**src/rtl/encode_match_ctl.sv**
```systemverilog
// encode_match_ctl
//   Match-sequencing controller for the LZS encode datapath. Takes the
//   per-byte stream plus 2-byte hash candidates, extends matches one byte at
//   a time through the history read port, and queues literal / match / end
//   tokens in an internal first-word-fall-through FIFO for the bit packer.
//
// Ports
//   clk, rst     clock; asynchronous active-high reset
//   data         current byte (position iidx), qualified by data_valid
//   data_valid   byte strobe
//   iidx         position i of the current byte
//   cand_hit     bytes at cand_ref/cand_ref+1 equal bytes at i-1/i
//   cand_ref     candidate position
//   data_empty   level: stream has ended, no further data_valid
//   hdata        history read data, one cycle after hraddr
//   hraddr       history read address (combinational)
//   dp_hold      back-pressure to the datapath (registered)
//   tok_valid    token FIFO head valid
//   tok_type     00 literal, 01 match, 11 end
//   tok_val      literal: [7:0] byte; match: {len[7:0], off[10:0]}; end: 0
//   tok_ready    pops the FIFO head when tok_valid
//   ovf_err      sticky: token pushed while FIFO full
//   busy         controller between start of stream and end token

module encode_match_ctl #(
    parameter int unsigned LZF_WIDTH   = 20,
    parameter int unsigned MAX_LEN     = 255,
    parameter int unsigned TOK_DEPTH   = 16,
    parameter int unsigned HOLD_MARGIN = 9
) (
    input  logic                 clk,
    input  logic                 rst,
    input  logic [7:0]           data,
    input  logic                 data_valid,
    input  logic [LZF_WIDTH-1:0] iidx,
    input  logic                 cand_hit,
    input  logic [LZF_WIDTH-1:0] cand_ref,
    input  logic                 data_empty,
    input  logic [7:0]           hdata,
    output logic [10:0]          hraddr,
    output logic                 dp_hold,
    output logic                 tok_valid,
    output logic [1:0]           tok_type,
    output logic [18:0]          tok_val,
    input  logic                 tok_ready,
    output logic                 ovf_err,
    output logic                 busy
);

    localparam int unsigned AW = (TOK_DEPTH > 1) ? $clog2(TOK_DEPTH) : 1;
    localparam int unsigned CW = AW + 1;

    localparam logic [CW-1:0]        DEPTH_C    = CW'(TOK_DEPTH);
    localparam logic [CW-1:0]        HOLD_THR   = CW'(TOK_DEPTH - HOLD_MARGIN);
    localparam logic [7:0]           MAX_LEN_C  = 8'(MAX_LEN);
    localparam logic [LZF_WIDTH-1:0] OFF_MIN    = LZF_WIDTH'(2);
    localparam logic [LZF_WIDTH-1:0] OFF_MAX    = LZF_WIDTH'(2047);

    localparam logic [1:0] T_LIT   = 2'b00;
    localparam logic [1:0] T_MATCH = 2'b01;
    localparam logic [1:0] T_END   = 2'b11;

    typedef enum logic [2:0] {
        S_IDLE,
        S_LIT,
        S_MATCH,
        S_FLUSH,
        S_END,
        S_DONE
    } state_t;

    // ------------------------------------------------------------------
    // Sequencer state
    // ------------------------------------------------------------------
    state_t      state, state_nx;
    logic [7:0]  pending, pending_nx;
    logic [7:0]  len, len_nx;
    logic [10:0] off_r, off_nx;
    logic [10:0] ref_nx, ref_nx_nx;
    logic        flush_match, flush_match_nx;

    logic        push;
    logic [20:0] push_tok;
    logic [10:0] hraddr_c;

    // Candidate offset relative to byte i-1; small offsets would read
    // history bytes not yet written, large ones fall outside the window.
    logic [LZF_WIDTH-1:0] off_full;
    logic [LZF_WIDTH-1:0] ref2;
    logic                 usable;

    assign off_full = iidx - LZF_WIDTH'(1) - cand_ref;
    assign ref2     = cand_ref + LZF_WIDTH'(2);
    assign usable   = cand_hit && (off_full >= OFF_MIN) && (off_full <= OFF_MAX);

    always_ff @(posedge clk or posedge rst) begin
        if (rst) begin
            state       <= S_IDLE;
            pending     <= '0;
            len         <= '0;
            off_r       <= '0;
            ref_nx      <= '0;
            flush_match <= 1'b0;
        end else begin
            state       <= state_nx;
            pending     <= pending_nx;
            len         <= len_nx;
            off_r       <= off_nx;
            ref_nx      <= ref_nx_nx;
            flush_match <= flush_match_nx;
        end
    end

    always_comb begin
        state_nx       = state;
        pending_nx     = pending;
        len_nx         = len;
        off_nx         = off_r;
        ref_nx_nx      = ref_nx;
        flush_match_nx = flush_match;
        push           = 1'b0;
        push_tok       = '0;
        hraddr_c       = '0;

        case (state)
            S_IDLE: begin
                if (data_valid) begin
                    pending_nx = data;
                    state_nx   = S_LIT;
                end else if (data_empty) begin
                    state_nx = S_END;
                end
            end

            S_LIT: begin
                if (data_valid) begin
                    if (usable) begin
                        // pending byte becomes the first byte of the match
                        len_nx    = 8'd2;
                        off_nx    = off_full[10:0];
                        ref_nx_nx = ref2[10:0];
                        hraddr_c  = ref2[10:0];
                        state_nx  = S_MATCH;
                    end else begin
                        push       = 1'b1;
                        push_tok   = {T_LIT, 11'd0, pending};
                        pending_nx = data;
                    end
                end else if (data_empty) begin
                    flush_match_nx = 1'b0;
                    state_nx       = S_FLUSH;
                end
            end

            S_MATCH: begin
                hraddr_c = ref_nx;
                if (data_valid) begin
                    if ((hdata == data) && (len < MAX_LEN_C)) begin
                        len_nx    = len + 8'd1;
                        ref_nx_nx = ref_nx + 11'd1;
                        // next compare byte must be requested this cycle
                        hraddr_c  = ref_nx + 11'd1;
                    end else begin
                        push       = 1'b1;
                        push_tok   = {T_MATCH, len, off_r};
                        pending_nx = data;
                        state_nx   = S_LIT;
                    end
                end else if (data_empty) begin
                    flush_match_nx = 1'b1;
                    state_nx       = S_FLUSH;
                end
            end

            S_FLUSH: begin
                push     = 1'b1;
                push_tok = flush_match ? {T_MATCH, len, off_r}
                                       : {T_LIT, 11'd0, pending};
                state_nx = S_END;
            end

            S_END: begin
                push     = 1'b1;
                push_tok = {T_END, 19'd0};
                state_nx = S_DONE;
            end

            S_DONE: begin
                state_nx = S_DONE;
            end

            default: begin
                state_nx = S_IDLE;
            end
        endcase
    end

    assign hraddr = hraddr_c;
    assign busy   = (state != S_IDLE) && (state != S_DONE);

    // ------------------------------------------------------------------
    // Token FIFO with registered head
    // ------------------------------------------------------------------
    logic [20:0]   mem [TOK_DEPTH];
    logic [AW-1:0] wr_ptr, rd_ptr, rd_ptr_nx;
    logic [CW-1:0] count, count_nx, remain;
    logic          pop, full, wr_en, ovf_set;
    logic          head_valid, head_valid_nx;
    logic [20:0]   head, head_nx;
    logic          hold_r, ovf_r;

    assign pop     = head_valid && tok_ready;
    assign full    = (count == DEPTH_C);
    assign wr_en   = push && (!full || pop);
    assign ovf_set = push && full && !pop;

    // The head register is reloaded every cycle from the entry that will be
    // at the read pointer; when that entry is the one being pushed right now
    // (FIFO drains to empty this cycle) it is taken straight from push_tok.
    always_comb begin
        rd_ptr_nx = pop ? (rd_ptr + AW'(1)) : rd_ptr;
        remain    = pop ? (count - CW'(1)) : count;
        count_nx  = wr_en ? (remain + CW'(1)) : remain;
        head_nx   = '0;
        if (remain != '0) begin
            head_nx = mem[rd_ptr_nx];
        end else if (wr_en) begin
            head_nx = push_tok;
        end
        head_valid_nx = (count_nx != '0);
    end

    always_ff @(posedge clk) begin
        if (wr_en) begin
            mem[wr_ptr] <= push_tok;
        end
    end

    always_ff @(posedge clk or posedge rst) begin
        if (rst) begin
            wr_ptr     <= '0;
            rd_ptr     <= '0;
            count      <= '0;
            head_valid <= 1'b0;
            head       <= '0;
            hold_r     <= 1'b0;
            ovf_r      <= 1'b0;
        end else begin
            if (wr_en) begin
                wr_ptr <= wr_ptr + AW'(1);
            end
            rd_ptr     <= rd_ptr_nx;
            count      <= count_nx;
            head_valid <= head_valid_nx;
            head       <= head_nx;
            hold_r     <= (count >= HOLD_THR);
            if (ovf_set) begin
                ovf_r <= 1'b1;
            end
        end
    end

    assign tok_valid = head_valid;
    assign tok_type  = head[20:19];
    assign tok_val   = head[18:0];
    assign dp_hold   = hold_r;
    assign ovf_err   = ovf_r;

endmodule

```
**config.mk**
```make
export PLATFORM = asap7
export DESIGN_NAME = encode_match_ctl
export DESIGN_NICKNAME = d
export VERILOG_FILES = /design/src/rtl/encode_match_ctl.sv
export SDC_FILE = /design/constraint.sdc
export NUM_CORES = 1
export LEC_CHECK = 0
export BUFFER_PORTS_ARGS = -buffer_cell BUFx4_ASAP7_75t_R
export CAP_MARGIN = 20
export CORE_ASPECT_RATIO = 0.6
export CORE_MARGIN = 1
export CORE_UTILIZATION = 55
export CORNER = TC
export CTS_BUF_LIST = BUFx2_ASAP7_75t_R
export DETAILED_ROUTE_END_ITERATION = 7
export GPL_TIMING_DRIVEN = 0
export PLACE_DENSITY = 0.74
export SETUP_SLACK_MARGIN = 40.0
export SLEW_MARGIN = 20
export SYNTH_ARGS = -nofsm -noshare
export SYNTH_HDL_FRONTEND = slang
export SYNTH_SLANG_ARGS = --single-unit
```
**constraint.sdc**
```tcl
# times in ps, capacitances in fF
create_clock -name clk -period 930 [get_ports clk]
set_input_delay 232.5 -clock clk [delete_from_list [all_inputs] [get_ports clk]]
set_output_delay 232.5 -clock clk [all_outputs]
set_load 0.5 [all_outputs]
```
==> metrics <==
outcome completed; IO buf count 96; WL per Instance 2.74 um; Max Slew Vio Count 0; Die Height 20.5 um; CP required 698 ps; min cycle time layout 889 ps; number of unique standard cell types used by synthesis 50; fraction of the mapped netlist area in adder cells 0.148%; CTS tree done; worst skew pair latency 120 ps; root buf cell BUFx2; Max VDD drop 3.18 mV; Initial Utilization 55.7%; CTS Hold Buffers Added 0; slowest CP cell OR5x1; CP Capture Type output port; first-pass GRT wire length 11700 um; CP Depth 13; ANT cells 0; Max Root-Sink Buffers 3; largest net degree at the start of global routing 35; max incr delay on CP 50 ps; final hold violations 0; post-synthesis sequential area ratio 40.6%; RSZ-0062 raised after global routing true; warnings from Yosys 1; Min Hold Slack 56.2 ps; M2 Wirelength 3180 um; Die Width 32.9 um; share of cells above drive strength 1 38.9%; Leak 291 nW; crit path max fanout 4; GRT Resource Usage Total 13.7%; Seq cells post-synth 415; worst min path class reg -> reg; Cell Rows 68; Worst-Margin Slew 95.4 ps; die area 676 um^2; WL M4 1330 um; Tot Pwr 0.00335 W; RD Place Congestion 0.618; DP Worst Slack -40.8 ps; sequential cell area 128 um^2; grt ovf 0; final net count 2716; Layout Utilization 61.1%; Initial DRC Count 604; crit-path cells BUFx4 -> XOR2x2 -> OR4x1 -> OR5x1 -> AO21x2 -> OR3x1 -> OR3x1 -> OR2x2 -> OR3x1 -> OR2x2 -> XNOR2x2 -> AO22x1 -> BUFx4; largest family of logic cells by synthesized area compound AO/OA/AOI/OAI gates; Compound-Gate Fraction of Synth Area 27.1%; XOR/XNOR Fraction of Synth Area 3.33%; DR DRC count 0; M3 WL 3170 um; Top delay family on crit path simple AND/OR/NAND/NOR gates; WP data arrival 656 ps; DP HPWL 5880 um; number of global-route vias before repair 20742; Fillers 2903; Worst Skew 13.5 ps; multi-input logic area 167 um^2; hold depth 1; Post-synth top flop DFFHQNx1; mapped cell area 315 um^2; relative slew slack 70.2%; fmax 1120 MHz; Clock transition at path regs 26 ps; CTS Buf Count 70; Worst Path Buf+Inv 2; Final Cycle Share 95.6%; Simple-Gate Fraction of Synth Area 22.3%; drt total wl 7870 um; ys async rst share 19.0%; drt pass-1 iters 4; Startpoint Class input pin; clock sinks 415; Routed Antenna Nets 0; Layout area overhead 9.72%; core area 566 um^2; Synth Instances 2383; Critical Path Most Common Cell OR3x1; Avg Vias per Cell 8.20; Worst R2R Path Depth 15; num ports 98; PD cells 9690 nW/um^2; H-tree levels 3; Final Setup Violations 0; setup ws final 41.1 ps; Avg Cell Area, Syn 0.132 um^2; max-cap violation count 0; via count 23568; Crit Path Category in -> out
[cell families (layout without fill, tap and decap cells)]
logic type	Yosys count	after routing
buf+inv	281	523
fa+ha+maj	3	3
other cells	1	79
xor+xnor	65	65
simple gates	777	777
compound gates	841	841
flops	415	415
[per-layer routing]
layer	up-vias	part of all wire (%)	GRT usage, %
M7	-	0	0
M6	0	0.064	0
M5	8	2.2	2.48
M4	224	17	5.57
M3	2008	40	22.4
M2	12712	40	37.5
M1	8616	-	-
[worst paths after layout]
| kind | startpoint | slack, ps | to |
|---|---|---|---|
| max | data[7] | 41 | hraddr[10] |
| min | ovf_err | 56 | ovf_err |
| max reg2reg | len[0] | 353 | mem[9][15] |
| min reg2reg | ovf_err | 56 | ovf_err |
| max in group asynchronous | rst | 691 | head[6] |
| min in group asynchronous | rst | 129 | len[5] |
[Yosys cell counts, types with 4 or more instances]
| cell type | n | area [um^2] |
|---|---|---|
| BUFx2 | 126 | 9.19 |
| XOR2x2 | 16 | 2.57 |
| BUFx4f | 8 | 0.933 |
| DFFASRHQNx1 | 79 | 29.9 |
| AO21x1 | 415 | 36.3 |
| AO221x1 | 6 | 0.875 |
| XNOR2x2 | 45 | 7.22 |
| INVx1 | 98 | 4.29 |
| BUFx3 | 25 | 2.19 |
| NAND2x2 | 8 | 1.17 |
| AND4x1 | 13 | 1.33 |
| XNOR2x1 | 4 | 0.700 |
| NAND2x1 | 200 | 17.5 |
| OR3x1 | 84 | 7.35 |
| OAI22x1 | 9 | 1.31 |
| OA21x2 | 208 | 21.2 |
| BUFx12f | 6 | 1.57 |
| DFFHQNx1 | 336 | 98.0 |
| NOR2x1 | 203 | 17.8 |
| AND2x2 | 171 | 15.0 |
| AOI21x1 | 25 | 2.92 |
| BUFx6f | 16 | 2.33 |
| AO21x2 | 16 | 1.63 |
| AND3x1 | 44 | 3.85 |
| OR2x2 | 19 | 1.66 |
| AO32x1 | 19 | 2.22 |
| OA211x2 | 97 | 11.3 |
| OAI21x1 | 10 | 1.17 |
| OR4x1 | 9 | 0.919 |
| AO22x1 | 8 | 1.05 |
| OR5x1 | 7 | 0.816 |
| AO31x2 | 9 | 2.10 |
| AND2x4 | 9 | 1.31 |
| OA22x2 | 9 | 1.31 |
[worst register-to-register path, stage by stage, from the launching register on]
cell and delay [ps]:
DFFASRHQNx1 58, BUFx2 35, OR4x1 57, OR3x1 40, INVx1 16, AO21x2 28
BUFx3 25, AND3x1 35, NOR2x1 13, AND3x1 38, OR3x1 59, OR5x1 59
BUFx3 32, BUFx12f 27, NAND2x1 16, OA21x2 23
[per-stage QoR]
| stage | std cells | instance area [um^2] | TNS [ps] |
|---|---|---|---|
| 2_1_floorplan | 2461 | 319 | 0 |
| 3_3_place_gp | 2728 | 333 | -127 |
| 3_5_place_dp | 2730 | 334 | -151 |
| 4_1_cts | 2860 | 344 | 0 |
| 5_1_grt | 2874 | 346 | 0 |
| 6_report | 2874 | 346 | 0 |
[final cells by class]
type	count	area share, %
Sequential cell	415	37.0
Clock buffer	108	2.28
Buffer	182	4.87
Clock inverter	14	0.249
Timing Repair Buffer	120	3.61
Multi-Input combinational cell	1686	48.3
Tie cell	79	0.999
Inverter	99	1.29
Tap cell	171	1.44
[registers in the layout, summed over array words and instances (netlist names)]
name,cells
dp_hold,1
mem,336
off_r,11
pending,8
wr_ptr,4
ref_nx,11
flush_match,1
ovf_err,1
state,3
count,5
rd_ptr,4
head,21
len,8
tok_valid,1
[where the power goes]
group	internal, W	switching [W]
combinational	0.00102	0.000878
clock	0.000118	0.000198
sequential	0.000965	0.000174
total	0.00210	0.00125
[layout by cell type (no fill, tap or decap), drive strengths merged, types with 4 or more instances in the layout]
master	count
AO31	9
AO221	6
AND2	180
NOR2	203
OA22	9
OR5	7
NAND2	208
AND5	4
AO21	431
DFFASRHQN	79
OAI22	9
OA21	208
AND3	44
OR3	84
AO22	8
AO32	19
XOR2	16
OA211	97
OR4	9
BUF	410
AND4	14
XNOR2	49
DFFHQN	336
AOI21	25
TIEHI	79
INV	113
OR2	19
OAI21	10
[repair_timing]
item / CTS / global route
hold endpoints to repair: 0 / 0
setup buffers: 8 / 13
pin swaps: 9 / 19
cloned: 0 / 1
endpoints found under the setup margin: 11 / 11
resized for setup: 16 / 15
No activity file was read; power rests on OpenSTA's default activity.
